[config.mk]
export PLATFORM = ihp-sg13g2
export DESIGN_NAME = systolic_feeder_flat
export DESIGN_NICKNAME = d
export VERILOG_FILES = /design/src/rtl/systolic_pkg.sv /design/src/rtl/systolic_feeder_if.sv /design/src/rtl/feeder_lane.sv /design/src/rtl/systolic_feeder.sv /design/src/flat_wrapper.sv
export SDC_FILE = /design/constraint.sdc
export NUM_CORES = 1
export LEC_CHECK = 0
export BUFFER_PORTS_ARGS = -buffer_cell sg13g2_buf_2
export CORE_UTILIZATION = 28
export CTS_CLUSTER_SIZE = 6
export DETAILED_ROUTE_END_ITERATION = 10
export SLEW_MARGIN = 20
export SYNTH_ARGS = -nofsm -noshare
export SYNTH_HDL_FRONTEND = slang
export SYNTH_SLANG_ARGS = --single-unit
export TNS_END_PERCENT = 30
[constraint.sdc]
create_clock -name clk -period 2.2 [get_ports clk]
set_input_delay 0 -clock clk [delete_from_list [all_inputs] [get_ports clk]]
set_output_delay 0 -clock clk [all_outputs]
set_load 0.01 [all_outputs]
[src/rtl/systolic_pkg.sv]
// rtl/systolic_pkg.sv - shared constants and feeder state type for the systolic array slice
// Purpose: default array geometry and the feeder FSM state encoding.
//   Both the feeder and the array import this package.
// Ports: none (package).
package systolic_pkg;

  localparam int DEF_ROWS   = 4;
  localparam int DEF_COLS   = 4;
  localparam int DEF_DATA_W = 8;
  localparam int DEF_DEPTH  = 128;

  typedef enum logic [1:0] {
    ST_IDLE,
    ST_FEED,
    ST_DRAIN,
    ST_DONE
  } feeder_state_t;

endpackage

[src/rtl/systolic_feeder_if.sv]
// rtl/systolic_feeder_if.sv - control and bank/operand bundle between controller, banks and feeder
// Purpose: groups the start/done handshake, the bank read ports and the skewed operand outputs.
// Ports (signals):
//   start, base_addr, k_len          run request from the controller
//   busy, done, array_clr            run status and array accumulator clear
//   rd_en_w/n, rd_addr_w/n           per-bank read enables and packed addresses
//   rd_data_w/n                      bank read data, one cycle after the address
//   west_out, north_out              skewed, zero-padded operands to the array
// Modports: slave = feeder side, master = controller/bank side.
interface systolic_feeder_if
  import systolic_pkg::*;
#(
  parameter int ROWS   = DEF_ROWS,
  parameter int COLS   = DEF_COLS,
  parameter int DATA_W = DEF_DATA_W,
  parameter int DEPTH  = DEF_DEPTH,
  parameter int ADDR_W = $clog2(DEPTH)
) ();

  logic                     start;
  logic [ADDR_W-1:0]        base_addr;
  logic [ADDR_W:0]          k_len;
  logic                     busy;
  logic                     done;
  logic                     array_clr;
  logic [ROWS-1:0]          rd_en_w;
  logic [COLS-1:0]          rd_en_n;
  logic [ROWS*ADDR_W-1:0]   rd_addr_w;
  logic [COLS*ADDR_W-1:0]   rd_addr_n;
  logic [ROWS*DATA_W-1:0]   rd_data_w;
  logic [COLS*DATA_W-1:0]   rd_data_n;
  logic [ROWS*DATA_W-1:0]   west_out;
  logic [COLS*DATA_W-1:0]   north_out;

  modport slave (
    input  start, base_addr, k_len, rd_data_w, rd_data_n,
    output busy, done, array_clr, rd_en_w, rd_en_n, rd_addr_w, rd_addr_n, west_out, north_out
  );

  modport master (
    output start, base_addr, k_len, rd_data_w, rd_data_n,
    input  busy, done, array_clr, rd_en_w, rd_en_n, rd_addr_w, rd_addr_n, west_out, north_out
  );

endinterface

[src/rtl/feeder_lane.sv]
// rtl/feeder_lane.sv - one skewed operand lane: window compare, wrapped address, zero-pad output
// Purpose: lane LANE reads element t-LANE while LANE <= t < LANE+k_len, otherwise idles on base.
//   The output register carries the bank word two cycles after its address, or 0 outside the window.
// Ports:
//   clk, rst        clock, asynchronous active-high reset
//   run             feed phase in progress
//   kill            synchronous flush of the delay/output registers (abort)
//   t               feed cycle index
//   base, k_len     captured run base address and operand count
//   rd_data         bank read data (registered, one cycle after rd_addr)
//   rd_en, rd_addr  bank read port
//   dout            skewed, zero-padded operand
module feeder_lane #(
  parameter int LANE   = 0,
  parameter int DATA_W = 8,
  parameter int ADDR_W = 7,
  parameter int DEPTH  = 128,
  parameter int T_W    = 8
) (
  input  logic              clk,
  input  logic              rst,
  input  logic              run,
  input  logic              kill,
  input  logic [T_W-1:0]    t,
  input  logic [ADDR_W-1:0] base,
  input  logic [ADDR_W:0]   k_len,
  input  logic [DATA_W-1:0] rd_data,
  output logic              rd_en,
  output logic [ADDR_W-1:0] rd_addr,
  output logic [DATA_W-1:0] dout
);

  localparam int CW = T_W + 1;

  // One extra bit so the borrow of t - LANE tells us t is still before the window.
  logic [CW:0]       diff;
  logic              active;
  logic [ADDR_W:0]   sum;
  logic              act_q;

  assign diff   = {2'b00, t} - (CW+1)'(LANE);
  assign active = run && !diff[CW] && (diff[CW-1:0] < CW'(k_len));

  // base + offset < 2*DEPTH, so a single conditional subtract implements the wrap.
  assign sum     = {1'b0, base} + {1'b0, ADDR_W'(diff[CW-1:0])};
  assign rd_en   = active;
  assign rd_addr = active ? ADDR_W'((sum >= (ADDR_W+1)'(DEPTH)) ? sum - (ADDR_W+1)'(DEPTH) : sum)
                          : base;

  // act_q lines the window flag up with the bank's registered data; dout is the second stage.
  always_ff @(posedge clk or posedge rst) begin
    if (rst) begin
      act_q <= 1'b0;
      dout  <= '0;
    end else if (kill) begin
      act_q <= 1'b0;
      dout  <= '0;
    end else begin
      act_q <= active;
      dout  <= act_q ? rd_data : '0;
    end
  end

endmodule

[src/rtl/systolic_feeder.sv]
// rtl/systolic_feeder.sv - start/done sequencer feeding skewed operands into the systolic array
// Purpose: one accepted start sweeps all west/north banks with diagonal skew, waits ROWS+COLS
//   cycles for the array to drain and pulses done.
// Ports:
//   clk, rst   clock, asynchronous active-high reset
//   abort      (only with FEEDER_ABORT_EN) cancel a run in FEED/DRAIN without a done pulse
//   bus        systolic_feeder_if.slave: start/base_addr/k_len in, busy/done/array_clr out,
//              bank read ports and west_out/north_out operands
// Optional feature macro: FEEDER_ABORT_EN.
module systolic_feeder
  import systolic_pkg::*;
#(
  parameter int ROWS   = DEF_ROWS,
  parameter int COLS   = DEF_COLS,
  parameter int DATA_W = DEF_DATA_W,
  parameter int DEPTH  = DEF_DEPTH,
  parameter int ADDR_W = $clog2(DEPTH)
) (
  input  logic clk,
  input  logic rst,
`ifdef FEEDER_ABORT_EN
  input  logic abort,
`endif
  systolic_feeder_if.slave bus
);

  localparam int MAX_RC = (ROWS > COLS) ? ROWS : COLS;
  // t counts both the feed window and the drain period.
  localparam int T_W    = $clog2(DEPTH + ROWS + COLS + 1);

  feeder_state_t         state;
  logic [T_W-1:0]        t;
  logic [T_W-1:0]        t_last;
  logic [ADDR_W-1:0]     base_q;
  logic [ADDR_W:0]       klen_q;
  logic                  busy_q, done_q, clr_q;
  logic                  k_ok, accept, run, kill;
  logic [ROWS-1:0]       en_w;
  logic [COLS-1:0]       en_n;
  logic [ROWS*ADDR_W-1:0] addr_w;
  logic [COLS*ADDR_W-1:0] addr_n;
  logic [ROWS*DATA_W-1:0] west_d;
  logic [COLS*DATA_W-1:0] north_d;

  assign k_ok   = (bus.k_len != '0) && (bus.k_len <= (ADDR_W+1)'(DEPTH));
  assign accept = ((state == ST_IDLE) || (state == ST_DONE)) && bus.start && k_ok;
  assign run    = (state == ST_FEED);
  // Last feed cycle is F-1 = k_len + MAX_RC - 2.
  assign t_last = T_W'(klen_q) + T_W'(MAX_RC) - T_W'(2);

`ifdef FEEDER_ABORT_EN
  assign kill = abort && ((state == ST_FEED) || (state == ST_DRAIN));
`else
  assign kill = 1'b0;
`endif

  always_ff @(posedge clk or posedge rst) begin
    if (rst) begin
      state  <= ST_IDLE;
      t      <= '0;
      base_q <= '0;
      klen_q <= '0;
      busy_q <= 1'b0;
      done_q <= 1'b0;
      clr_q  <= 1'b0;
    end else begin
      done_q <= 1'b0;
      clr_q  <= 1'b0;
      if (kill) begin
        state  <= ST_IDLE;
        t      <= '0;
        busy_q <= 1'b0;
      end else begin
        case (state)
          ST_IDLE, ST_DONE: begin
            if (accept) begin
              state  <= ST_FEED;
              t      <= '0;
              base_q <= bus.base_addr;
              klen_q <= bus.k_len;
              busy_q <= 1'b1;
              clr_q  <= 1'b1;
            end else begin
              state  <= ST_IDLE;
            end
          end
          ST_FEED: begin
            if (t == t_last) begin
              state <= ST_DRAIN;
              t     <= '0;
            end else begin
              t <= t + T_W'(1);
            end
          end
          ST_DRAIN: begin
            if (t == T_W'(ROWS + COLS - 1)) begin
              state  <= ST_DONE;
              t      <= '0;
              busy_q <= 1'b0;
              done_q <= 1'b1;
            end else begin
              t <= t + T_W'(1);
            end
          end
          default: state <= ST_IDLE;
        endcase
      end
    end
  end

  for (genvar i = 0; i < ROWS; i++) begin : g_west
    feeder_lane #(
      .LANE(i), .DATA_W(DATA_W), .ADDR_W(ADDR_W), .DEPTH(DEPTH), .T_W(T_W)
    ) u_lane (
      .clk(clk), .rst(rst), .run(run), .kill(kill), .t(t),
      .base(base_q), .k_len(klen_q),
      .rd_data(bus.rd_data_w[i*DATA_W +: DATA_W]),
      .rd_en(en_w[i]),
      .rd_addr(addr_w[i*ADDR_W +: ADDR_W]),
      .dout(west_d[i*DATA_W +: DATA_W])
    );
  end

  for (genvar i = 0; i < COLS; i++) begin : g_north
    feeder_lane #(
      .LANE(i), .DATA_W(DATA_W), .ADDR_W(ADDR_W), .DEPTH(DEPTH), .T_W(T_W)
    ) u_lane (
      .clk(clk), .rst(rst), .run(run), .kill(kill), .t(t),
      .base(base_q), .k_len(klen_q),
      .rd_data(bus.rd_data_n[i*DATA_W +: DATA_W]),
      .rd_en(en_n[i]),
      .rd_addr(addr_n[i*ADDR_W +: ADDR_W]),
      .dout(north_d[i*DATA_W +: DATA_W])
    );
  end

  assign bus.busy      = busy_q;
  assign bus.done      = done_q;
  assign bus.array_clr = clr_q;
  assign bus.rd_en_w   = en_w;
  assign bus.rd_en_n   = en_n;
  assign bus.rd_addr_w = addr_w;
  assign bus.rd_addr_n = addr_n;
  assign bus.west_out  = west_d;
  assign bus.north_out = north_d;

endmodule
[src/flat_wrapper.sv]
// flat-port wrapper written by rule: the top's interface ports become plain ports
module systolic_feeder_flat import systolic_pkg::*;
#(
  parameter int ROWS   = DEF_ROWS,
  parameter int COLS   = DEF_COLS,
  parameter int DATA_W = DEF_DATA_W,
  parameter int DEPTH  = DEF_DEPTH,
  parameter int ADDR_W = $clog2(DEPTH)
)
  (clk, rst, bus_start, bus_base_addr, bus_k_len, bus_rd_data_w, bus_rd_data_n, bus_busy, bus_done, bus_array_clr, bus_rd_en_w, bus_rd_en_n, bus_rd_addr_w, bus_rd_addr_n, bus_west_out, bus_north_out);
  systolic_feeder_if #(.ROWS(ROWS), .COLS(COLS), .DATA_W(DATA_W), .DEPTH(DEPTH), .ADDR_W(ADDR_W)) bus_i ();
  input  logic clk;
  input  logic rst;
  input wire logic [$bits(bus_i.start)-1:0] bus_start;
  input wire logic [$bits(bus_i.base_addr)-1:0] bus_base_addr;
  input wire logic [$bits(bus_i.k_len)-1:0] bus_k_len;
  input wire logic [$bits(bus_i.rd_data_w)-1:0] bus_rd_data_w;
  input wire logic [$bits(bus_i.rd_data_n)-1:0] bus_rd_data_n;
  output wire logic [$bits(bus_i.busy)-1:0] bus_busy;
  output wire logic [$bits(bus_i.done)-1:0] bus_done;
  output wire logic [$bits(bus_i.array_clr)-1:0] bus_array_clr;
  output wire logic [$bits(bus_i.rd_en_w)-1:0] bus_rd_en_w;
  output wire logic [$bits(bus_i.rd_en_n)-1:0] bus_rd_en_n;
  output wire logic [$bits(bus_i.rd_addr_w)-1:0] bus_rd_addr_w;
  output wire logic [$bits(bus_i.rd_addr_n)-1:0] bus_rd_addr_n;
  output wire logic [$bits(bus_i.west_out)-1:0] bus_west_out;
  output wire logic [$bits(bus_i.north_out)-1:0] bus_north_out;
  assign bus_i.start = bus_start;
  assign bus_i.base_addr = bus_base_addr;
  assign bus_i.k_len = bus_k_len;
  assign bus_i.rd_data_w = bus_rd_data_w;
  assign bus_i.rd_data_n = bus_rd_data_n;
  assign bus_busy = bus_i.busy;
  assign bus_done = bus_i.done;
  assign bus_array_clr = bus_i.array_clr;
  assign bus_rd_en_w = bus_i.rd_en_w;
  assign bus_rd_en_n = bus_i.rd_en_n;
  assign bus_rd_addr_w = bus_i.rd_addr_w;
  assign bus_rd_addr_n = bus_i.rd_addr_n;
  assign bus_west_out = bus_i.west_out;
  assign bus_north_out = bus_i.north_out;
  systolic_feeder #(.ROWS(ROWS), .COLS(COLS), .DATA_W(DATA_W), .DEPTH(DEPTH), .ADDR_W(ADDR_W)) u_core (.clk(clk), .rst(rst), .bus(bus_i));
endmodule
==> results of run 1 <==
## synthesized netlist by cell type (13+ instances only)
cell type | number | share of area
buf_1 | 72 | 0.049
nor2_1 | 44 | 0.030
buf_2 | 14 | 0.012
a221oi_1 | 16 | 0.022
nand3_1 | 18 | 0.015
and2_1 | 73 | 0.062
o21ai_1 | 57 | 0.048
nor3_1 | 21 | 0.018
nand2b_1 | 13 | 0.011
a21oi_1 | 33 | 0.028
nand2_1 | 61 | 0.041
inv_1 | 25 | 0.013
xnor2_1 | 54 | 0.073
dfrbpq_1 | 96 | 0.44
nor2b_1 | 14 | 0.012
## worst min-delay path, delay by kind of cell
family	cells	cell delay (ps)
buf+inv	2	90
compound gates	1	60
simple gates	2	150
## routing by layer
layer / vias up / part of all wire
Metal4: 2 / 0.019
Metal2: 2713 / 0.50
Metal3: 100 / 0.48
Metal5: - / 0.00051
Metal1: 3096 / -
## worst paths after layout
kind | depth (start not counted) | endpoint | slack [ps]
worst min-delay path | 5 | u_core.klen_q[7] | 60
worst max register to register | 27 | u_core.klen_q[2] | 40
worst max-delay path | 27 | u_core.klen_q[2] | 40
min in group asynchronous | 3 | u_core.g_west[1].u_lane.dout[3] | 220
max in group asynchronous | 5 | u_core.g_north[2].u_lane.dout[0] | 1430
worst min register to register | 1 | u_core.g_north[3].u_lane.dout[4] | 300
## cell type report
cell class / instances / area share
Multi-Input combinational cell: 490 / 0.334
Inverter: 26 / 0.00960
Timing Repair Buffer: 439 / 0.295
Clock buffer: 17 / 0.0496
Sequential cell: 96 / 0.312
## through the flow
stage	area, µm²	hold slack [ps]
after floorplan	10700	86.5
after global placement	12300	151
after detailed placement	12300	151
after CTS	14500	42.5
after global routing	15100	70.5
final	15100	62.0
## power by group
part	switching, mW	internal (mW)
combinational	0.0902	0.164
sequential	0.0106	2.33
clock	0.550	1.09
## state kept, by name (all words and copies together) (netlist names)
name	cells
u_core.base_q	7
u_core.bus.array_clr	1
u_core.g_west.u_lane.dout	32
u_core.bus.busy	1
u_core.g_north.u_lane.dout	32
u_core.bus.done	1
u_core.g_west.u_lane.act_q	4
u_core.t	8
u_core.state	2
u_core.klen_q	8
## cells by family after synthesis
group,count (synthesis)
multiplexers,10
buffers and inverters,123
AND/OR/NAND/NOR,283
flip-flops,96
AO/OA/AOI/OAI,132
XOR/XNOR,65
## timing repair
item	in CTS	in global routing
resized for setup	8	40
endpoints found under the setup margin	44	58
endpoints found under the hold margin	79	0
hold buffers	79	0
setup buffers	9	64
pin swaps	11	30
==> impl_metrics.csv, run 1 <==
group,metric,value,unit
finish,fillCellCount,2329,
setup_path,cp-start-kind,"register",
logic_synthesis,synth_compound_area_frac,0.127,
sta,relSlewSlack,0.894,
logic_synthesis,yosys_warnings,1,
setup_path,crit_slowest_cell,"dfrbpq_2",
placed_design,dp_slack,12.3,ps
drt,detail_route.wl_per_cell,27.4,µm
run_status,status,"complete, but fails checks",
setup_path,rr_startpoint,"u_core.klen_q[2]",
die,io_pins,213,
placed_design,hpwlAfterDp,21400,µm
job,cap_violations,0,
clocking,h-tree-depth,4,
finish,layout_commonest_cell,"buf_2",
clocking,cts_sinks,96,
logic_synthesis,syn-num-nets,791,
clocking,cts_buffer_depth,2,
global_route,antenna_found_initial,0,
clocking,cts_tree,"built",
drt,viasPerCell,5.53,
clocking,cts-root-buf,"buf_8",
finish,area.growth.synth_to_final,41.6,%
logic_synthesis,synth_cell_type_count,35,
sta,rsz0062_at_grt,"true",
setup_path,critPathCaptureType,"register",
drt,drc,0,
logic_synthesis,synth_flop_cell,"dfrbpq_1",
logic_synthesis,synth_comb_area_leader,"simple AND/OR/NAND/NOR gates",
global_route,grt_use_metal3,0.120,
drt,drt-pass1-iter-count,4,
min_path,hp-start,"bus_start",
global_route,use_metal4,0,
logic_synthesis,synth-xor-area-share,0.0884,
drt,ant_nets,0,
logic_synthesis,syn_area,0.0107,mm²
finish,nNetsFinal,1152,
drt,wirelength,29300,µm
sta,setup_viol,0,
setup_path,crit_fanout,7,
logic_synthesis,synthSimpleGateAreaFrac,0.232,
setup_path,slowest_delay,230,ps
logic_synthesis,synth_cells,709,
sta,fin_ws,36.2,ps
setup_path,crit_start,"u_core.klen_q[2]",
drt,wl_metal2,14600,µm
drt,drt_iter0_drc,255,
global_route,track_usage,0.0686,
sta,drv_fanout,1,
min_path,hold_path_class,"primary input to register",
setup_path,cpMostUsedCell,"buf_1",
global_route,grt_max_degree,17,
die,core,0.0376,mm²
placed_design,port_buffers,212,
drt,dr_wl_metal4,567,µm
global_route,gr-total-overflow,0,
sta,fin_crit,2160,ps
setup_path,required,2380,ps
pwr,pwr_density_cell,280,mW/mm²
die,dieArea,0.0530,mm²
clocking,clk_pin_slew,30,ps
placed_design,globalplace.congestion,0.534,
setup_path,path_delay_family,"buffers and inverters",
sta,finalHoldViolCount,0,
logic_synthesis,syn-mean-instance-area,15.1,µm²
global_route,grt_pass1_wl,41900,µm
sta,finalSetupTns,0,ps
pwr,vdd_drop_max,0.00725,V
finish,multi_input_area,0.00505,mm²
logic_synthesis,ys_seq_area_frac,0.441,
sta,fmax,462,MHz
pwr,finalPower,4.24,mW
finish,utilization,0.402,
setup_path,crit_type,"register to register",
global_route,first_global_vias,5909,
drt,wl_metal3,14100,µm
die,fp-row-count,51,
die,die_y,230,µm
global_route,use_metal2,0.157,
finish,drive_gt1_frac,0.271,
global_route,top_usage_layer,"Metal2",
setup_path,cp.arrival,2340,ps
sta,tightest_slew,266,ps
setup_path,crit_buf_inv,26,
die,initial_core_util,0.284,
finish,layout_common_cells,"226 x buf_2, 124 x buf_1, 90 x dfrbpq_1, 79 x dlygate4sd3_1, 71 x and2_1",
logic_synthesis,synthMuxAreaShare,0.0170,
finish,stdcell_count,1068,
sta,slew_violations,0,
finish,regArea,0.00471,mm²
drt,vias,5911,
sta,fin_skew,4.60,ps
sta,timing.final.crit_share,0.984,
clocking,cts_inserted_buffers,17,
clocking,clock_latency,290,ps
logic_synthesis,ys_ff_latch,96,
placed_design,dpl.cell_count,900,
finish,antenna_cells,0,
pwr,cellLeakagePower,1520,nW
die,die_w,230,µm
run_status,violations,"fanout limit",
die,tap_cells,0,
Note: power is estimated with default switching activity, not from simulation.
==> run 2, diff against run 1 <==
==> constraint.sdc (replaced) <==
create_clock -name clk -period 2.2 [get_ports clk]
set_input_delay 0 -clock clk [delete_from_list [all_inputs] [get_ports clk]]
set_output_delay 0 -clock clk [all_outputs]
set_load 0.1 [all_outputs]
==> impl_metrics.csv, run 2 (synthesis results as in run 1) <==
group,metric,value,unit
sta,fin_crit,2210,ps
setup_path,required,2200,ps
finish,regArea,0.00471,mm²
setup_path,crit_type,"register to output pin",
min_path,hold_path_class,"primary input to register",
clocking,cts_sinks,96,
die,fp-row-count,51,
sta,fin_skew,12.3,ps
placed_design,hpwlAfterDp,23100,µm
drt,drc,0,
setup_path,slowest_delay,210,ps
pwr,vdd_drop_max,0.00534,V
drt,viasPerCell,5.74,
sta,tightest_slew,363,ps
drt,detail_route.wl_per_cell,29.7,µm
finish,area.growth.synth_to_final,62.7,%
die,die_y,230,µm
pwr,cellLeakagePower,1460,nW
die,tap_cells,0,
global_route,antenna_found_initial,0,
finish,multi_input_area,0.00506,mm²
run_status,violations,"fanout limit, setup timing",
sta,rsz0062_at_grt,"true",
setup_path,cp-start-kind,"register",
global_route,first_global_vias,6178,
sta,drv_fanout,1,
clocking,h-tree-depth,4,
drt,ant_nets,0,
die,die_w,230,µm
setup_path,cpMostUsedCell,"o21ai_1",
setup_path,crit_path_cell_trace,"buf_8, nand2b_2, o21ai_1, o21ai_1, buf_2, buf_1, nand2_1, a221oi_1, a22oi_1, o21ai_1, buf_4, nand2b_1, xnor2_1, buf_4, buf_16",
finish,layout_commonest_cell,"buf_2",
drt,dr_wl_metal4,830,µm
finish,reg.largest.list,"u_core.g_north.u_lane.dout (32), u_core.g_west.u_lane.dout (32)",
drt,drt-pass1-iter-count,4,
drt,wl_metal3,15300,µm
global_route,gr-total-overflow,0,
clocking,clk_pin_slew,30,ps
die,core,0.0376,mm²
drt,wirelength,31800,µm
sta,fmax,453,MHz
setup_path,critPathCaptureType,"output pin",
drt,wl_metal2,15600,µm
sta,timing.final.crit_share,1.00,
placed_design,globalplace.congestion,0.481,
pwr,pwr_density_cell,255,mW/mm²
drt,drt_iter0_drc,382,
setup_path,cp.arrival,2210,ps
pwr,finalPower,4.44,mW
die,initial_core_util,0.284,
die,dieArea,0.0530,mm²
setup_path,crit_fanout,8,
finish,fillCellCount,2111,
run_status,status,"complete, but fails checks",
sta,relSlewSlack,0.855,
sta,setup_viol,2,
global_route,grt_pass1_wl,45800,µm
sta,slew_violations,0,
sta,fin_ws,-5.63,ps
finish,layout_common_cells,"177 x buf_2, 98 x buf_1, 90 x dfrbpq_1, 79 x dlygate4sd3_1, 72 x buf_16",
drt,vias,6131,
job,cap_violations,0,
clocking,cts_buffer_depth,2,
clocking,clock_latency,300,ps
clocking,cts-root-buf,"buf_8",
finish,antenna_cells,0,
setup_path,crit_slowest_cell,"dfrbpq_2",
global_route,grt_max_degree,17,
finish,drive_gt1_frac,0.301,
sta,finalHoldViolCount,0,
placed_design,port_buffers,212,
global_route,track_usage,0.0759,
die,io_pins,213,
placed_design,dpl.cell_count,922,
clocking,cts_tree,"built",
finish,stdcell_count,1068,
clocking,cts_inserted_buffers,17,
finish,nNetsFinal,1152,
## run 2: cell count changes in the layout (fill, tap and decap cells not counted), moves of 3 or more
| cell | change |
|---|---|
| buf_1 | -26 |
| inv_1 | -3 |
| buf_8 | +9 |
| buf_16 | +55 |
| nand2_2 | +4 |
| buf_2 | -49 |
| nand2_1 | -4 |
| inv_2 | +3 |
| buf_4 | +11 |
## run 2: worst max-delay path, delay by kind of cell, from the launching register on
family	cells	cell delay [ps]
AOI/OAI and AO/OA	5	670
and+or+nand+nor	3	170
DFF	1	210
buffers and inverters	6	740
xor gates and xnor gates	1	100
## run 2: metrics by stage
stage / cell area, µm² / hold WS, ps / setup WS, ps / setup TNS (ps) / util
floorplan: 11000 / 86.5 / -105 / -1760 / -
global placement: 14500 / 152 / 122 / 0 / 0.386
detailed placement: 14500 / 152 / 36.1 / 0 / 0.386
CTS: 16800 / 43.7 / -68.4 / -719 / 0.447
global route: 17400 / 69.9 / -147 / -2680 / 0.462
finish: 17400 / 51.8 / -5.63 / -8.97 / 0.462
## run 2: final timing paths
kind                                          startpoint                               end  slack, ps  depth (start not counted)
setup / recovery                             u_core.t[1]                 bus_rd_addr_w[22]         -6                         15
hold / removal                                 bus_start                  u_core.klen_q[7]         50                          5
setup reg to reg                         u_core.state[0]                       u_core.t[7]        450                          9
hold reg to reg            u_core.g_west[2].u_lane.act_q  u_core.g_north[2].u_lane.dout[2]        270                          1
max in group asynchronous                            rst   u_core.g_west[3].u_lane.dout[5]       1420                          5
min in group asynchronous                            rst                   u_core.state[0]        180                          3
## run 2: per-layer routing
layer	part of all wire	up-vias	GRT usage
Metal3	0.48	154	0.128
Metal1	-	3104	-
Metal2	0.49	2871	0.180
Metal5	0.00013	-	0
Metal4	0.026	2	0
## run 2: cell type report
cell class                      count  area share
Clock buffer                       17      0.0431
Inverter                           26     0.00867
Timing Repair Buffer              439       0.385
Multi-Input combinational cell    490       0.291
Sequential cell                    96       0.271
## run 2: power by group
part           total (mW)  internal [mW]  switching [mW]
combinational       0.456          0.167           0.289
clock                1.64           1.09           0.546
sequential           2.35           2.33          0.0111
total                4.44           3.59           0.846
## run 2: what timing repair did
item | in CTS | in global routing
hold buffers | 79 | 0
endpoints found under the setup margin | 53 | 60
gates resized for setup | 27 | 41
pin swaps | 18 | 26
setup buffers | 14 | 36
endpoints found under the hold margin | 79 | 0
==> run 3, diff against run 2 <==
Settings changed: PLACE_DENSITY set to 0.45, SLEW_MARGIN 20 to not set.
==> impl_metrics.csv, run 3 (synthesis results as in run 1) <==
group,metric,value,unit
pwr,swShare,0.189,
global_route,top_usage_layer,"Metal2",
placed_design,port_buffers,212,
run_status,violations,"fanout limit",
global_route,track_usage,0.0739,
drt,drc,0,
finish,area.growth.synth_to_final,64.9,%
sta,rsz0062_at_grt,"true",
drt,wirelength,30800,µm
drt,detail_route.wl_per_cell,28.6,µm
die,die_w,230,µm
sta,relSlewSlack,0.884,
drt,dr_wl_metal4,396,µm
drt,ant_nets,0,
clocking,cts_inserted_buffers,17,
finish,reg.largest.list,"u_core.g_north.u_lane.dout (32), u_core.g_west.u_lane.dout (32)",
drt,wl_metal2,14900,µm
finish,antenna_cells,0,
setup_path,cp.arrival,2130,ps
setup_path,required,2200,ps
pwr,clkPwrFrac,0.370,
pwr,p_seq_frac,0.530,
global_route,first_global_vias,6094,
global_route,grt_pass1_wl,44400,µm
die,dieArea,0.0530,mm²
pwr,p_int,3.59,mW
pwr,cellLeakagePower,1420,nW
drt,vias,5878,
die,core,0.0376,mm²
sta,setup_viol,0,
placed_design,dpl-instance-area,0.0147,mm²
clocking,clk_pin_slew,30,ps
pwr,pwr_density_cell,251,mW/mm²
finish,utilization,0.468,
setup_path,crit_type,"register to output pin",
finish,regArea,0.00472,mm²
sta,slew_violations,0,
drt,drt-pass1-iter-count,4,
global_route,grt_max_degree,17,
pwr,vdd_drop_max,0.00618,V
clocking,h-tree-depth,4,
finish,layout_commonest_cell,"buf_2",
sta,fin_skew,3.49,ps
drt,drt_iter0_drc,301,
die,die_y,230,µm
finish,drive_gt1_frac,0.322,
die,fp-row-count,51,
clocking,cts_buffer_depth,2,
drt,wl_metal3,15400,µm
run_status,status,"complete, but fails checks",
die,io_pins,213,
finish,multi_input_area,0.00513,mm²
sta,timing.final.crit_share,0.968,
global_route,grt_use_metal3,0.130,
setup_path,cp-start-kind,"register",
global_route,antenna_found_initial,0,
sta,finalSetupTns,0,ps
clocking,cts_tree,"built",
min_path,hold_path_class,"primary input to register",
setup_path,critPathCaptureType,"output pin",
clocking,clock_latency,300,ps
sta,finalHoldViolCount,0,
global_route,use_metal4,0,
drt,viasPerCell,5.46,
finish,design_area,0.0176,mm²
setup_path,crit_fanout,8,
global_route,use_metal2,0.168,
clocking,cts_sinks,96,
pwr,combPwrFrac,0.101,
sta,tightest_slew,291,ps
pwr,finalPower,4.43,mW
clocking,cts-root-buf,"buf_8",
finish,layout_common_cells,"179 x buf_2, 95 x buf_1, 86 x dfrbpq_1, 79 x dlygate4sd3_1, 73 x buf_16",
die,tap_cells,0,
placed_design,hpwlAfterDp,24000,µm
placed_design,globalplace.congestion,0.469,
finish,fillCellCount,2212,
job,cap_violations,0,
sta,fin_crit,2130,ps
die,initial_core_util,0.284,
finish,nNetsFinal,1160,
sta,drv_fanout,1,
global_route,gr-total-overflow,0,
sta,fmax,469,MHz
pwr,p_switching,836,µW
==> run 3: changes by cell type in the layout (fill, tap and decap cells not counted), sizes merged <==
cell / delta
buf: +8
==> run 3: what timing repair did <==
action | 4_1_cts | 5_1_grt
setup endpoints to repair | 52 | 58
hold endpoints to repair | 79 | 0
hold buffers | 79 | 0
pin swaps | 11 | 42
setup buffers | 17 | 23
resized for setup | 24 | 84
==> run 3: final timing paths <==
| kind | endpoint | depth (start not counted) | slack, ps | startpoint |
|---|---|---|---|---|
| max in group asynchronous | u_core.g_north[2].u_lane.dout[6] | 5 | 1470 | rst |
| hold / removal | u_core.klen_q[7] | 5 | 40 | bus_start |
| setup / recovery | bus_rd_addr_w[22] | 16 | 70 | u_core.t[1] |
| setup reg to reg | u_core.t[4] | 11 | 520 | u_core.t[2] |
| min in group asynchronous | u_core.g_west[3].u_lane.dout[2] | 3 | 170 | rst |
| hold reg to reg | u_core.g_north[1].u_lane.dout[2] | 1 | 270 | u_core.g_west[1].u_lane.act_q |
==> run 3: stage by stage <==
step	hold slack (ps)	std cells	setup slack [ps]
after global placement	151	940	155
after detailed placement	152	940	164
final	40.7	1076	69.4
after CTS	25.5	1053	-13.7
after global routing	30.1	1076	-80.9
after floorplan	86.5	709	-105
==> run 3: power groups by stage <==
stage	Combinational (mW)	Clock [mW]	Sequential, mW
floorplan	0.0400	0	2.57
finish	0.446	1.64	2.34
global placement	0.357	0	2.36
detailed placement	0.357	0	2.36
global route	0.464	1.74	2.35
CTS	0.447	1.67	2.34
==> run 3: worst max-delay path, stage by stage (launching register included) <==
cell and delay, ps:
dfrbpq_2 210, buf_4 110, buf_1 80, nand2b_2 90, o21ai_1 130, o21ai_1 90, buf_2 110, a221oi_1 150
a221oi_1 120, buf_1 110, a21oi_1 70, o21ai_1 80, buf_8 110, nand2b_1 50, xnor2_1 90, buf_4 140
buf_16 100
==> run 3: final cells by class <==
cell class / count / area share
Sequential cell: 96 / 0.268
Clock buffer: 17 / 0.0426
Multi-Input combinational cell: 490 / 0.291
Timing Repair Buffer: 447 / 0.389
Inverter: 26 / 0.00835
==> run 3: layer usage <==
| metal | share of wire | vias up |
|---|---|---|
| Metal5 | 0 | - |
| Metal4 | 0.013 | 0 |
| Metal3 | 0.50 | 79 |
| Metal2 | 0.49 | 2677 |
| Metal1 | - | 3122 |
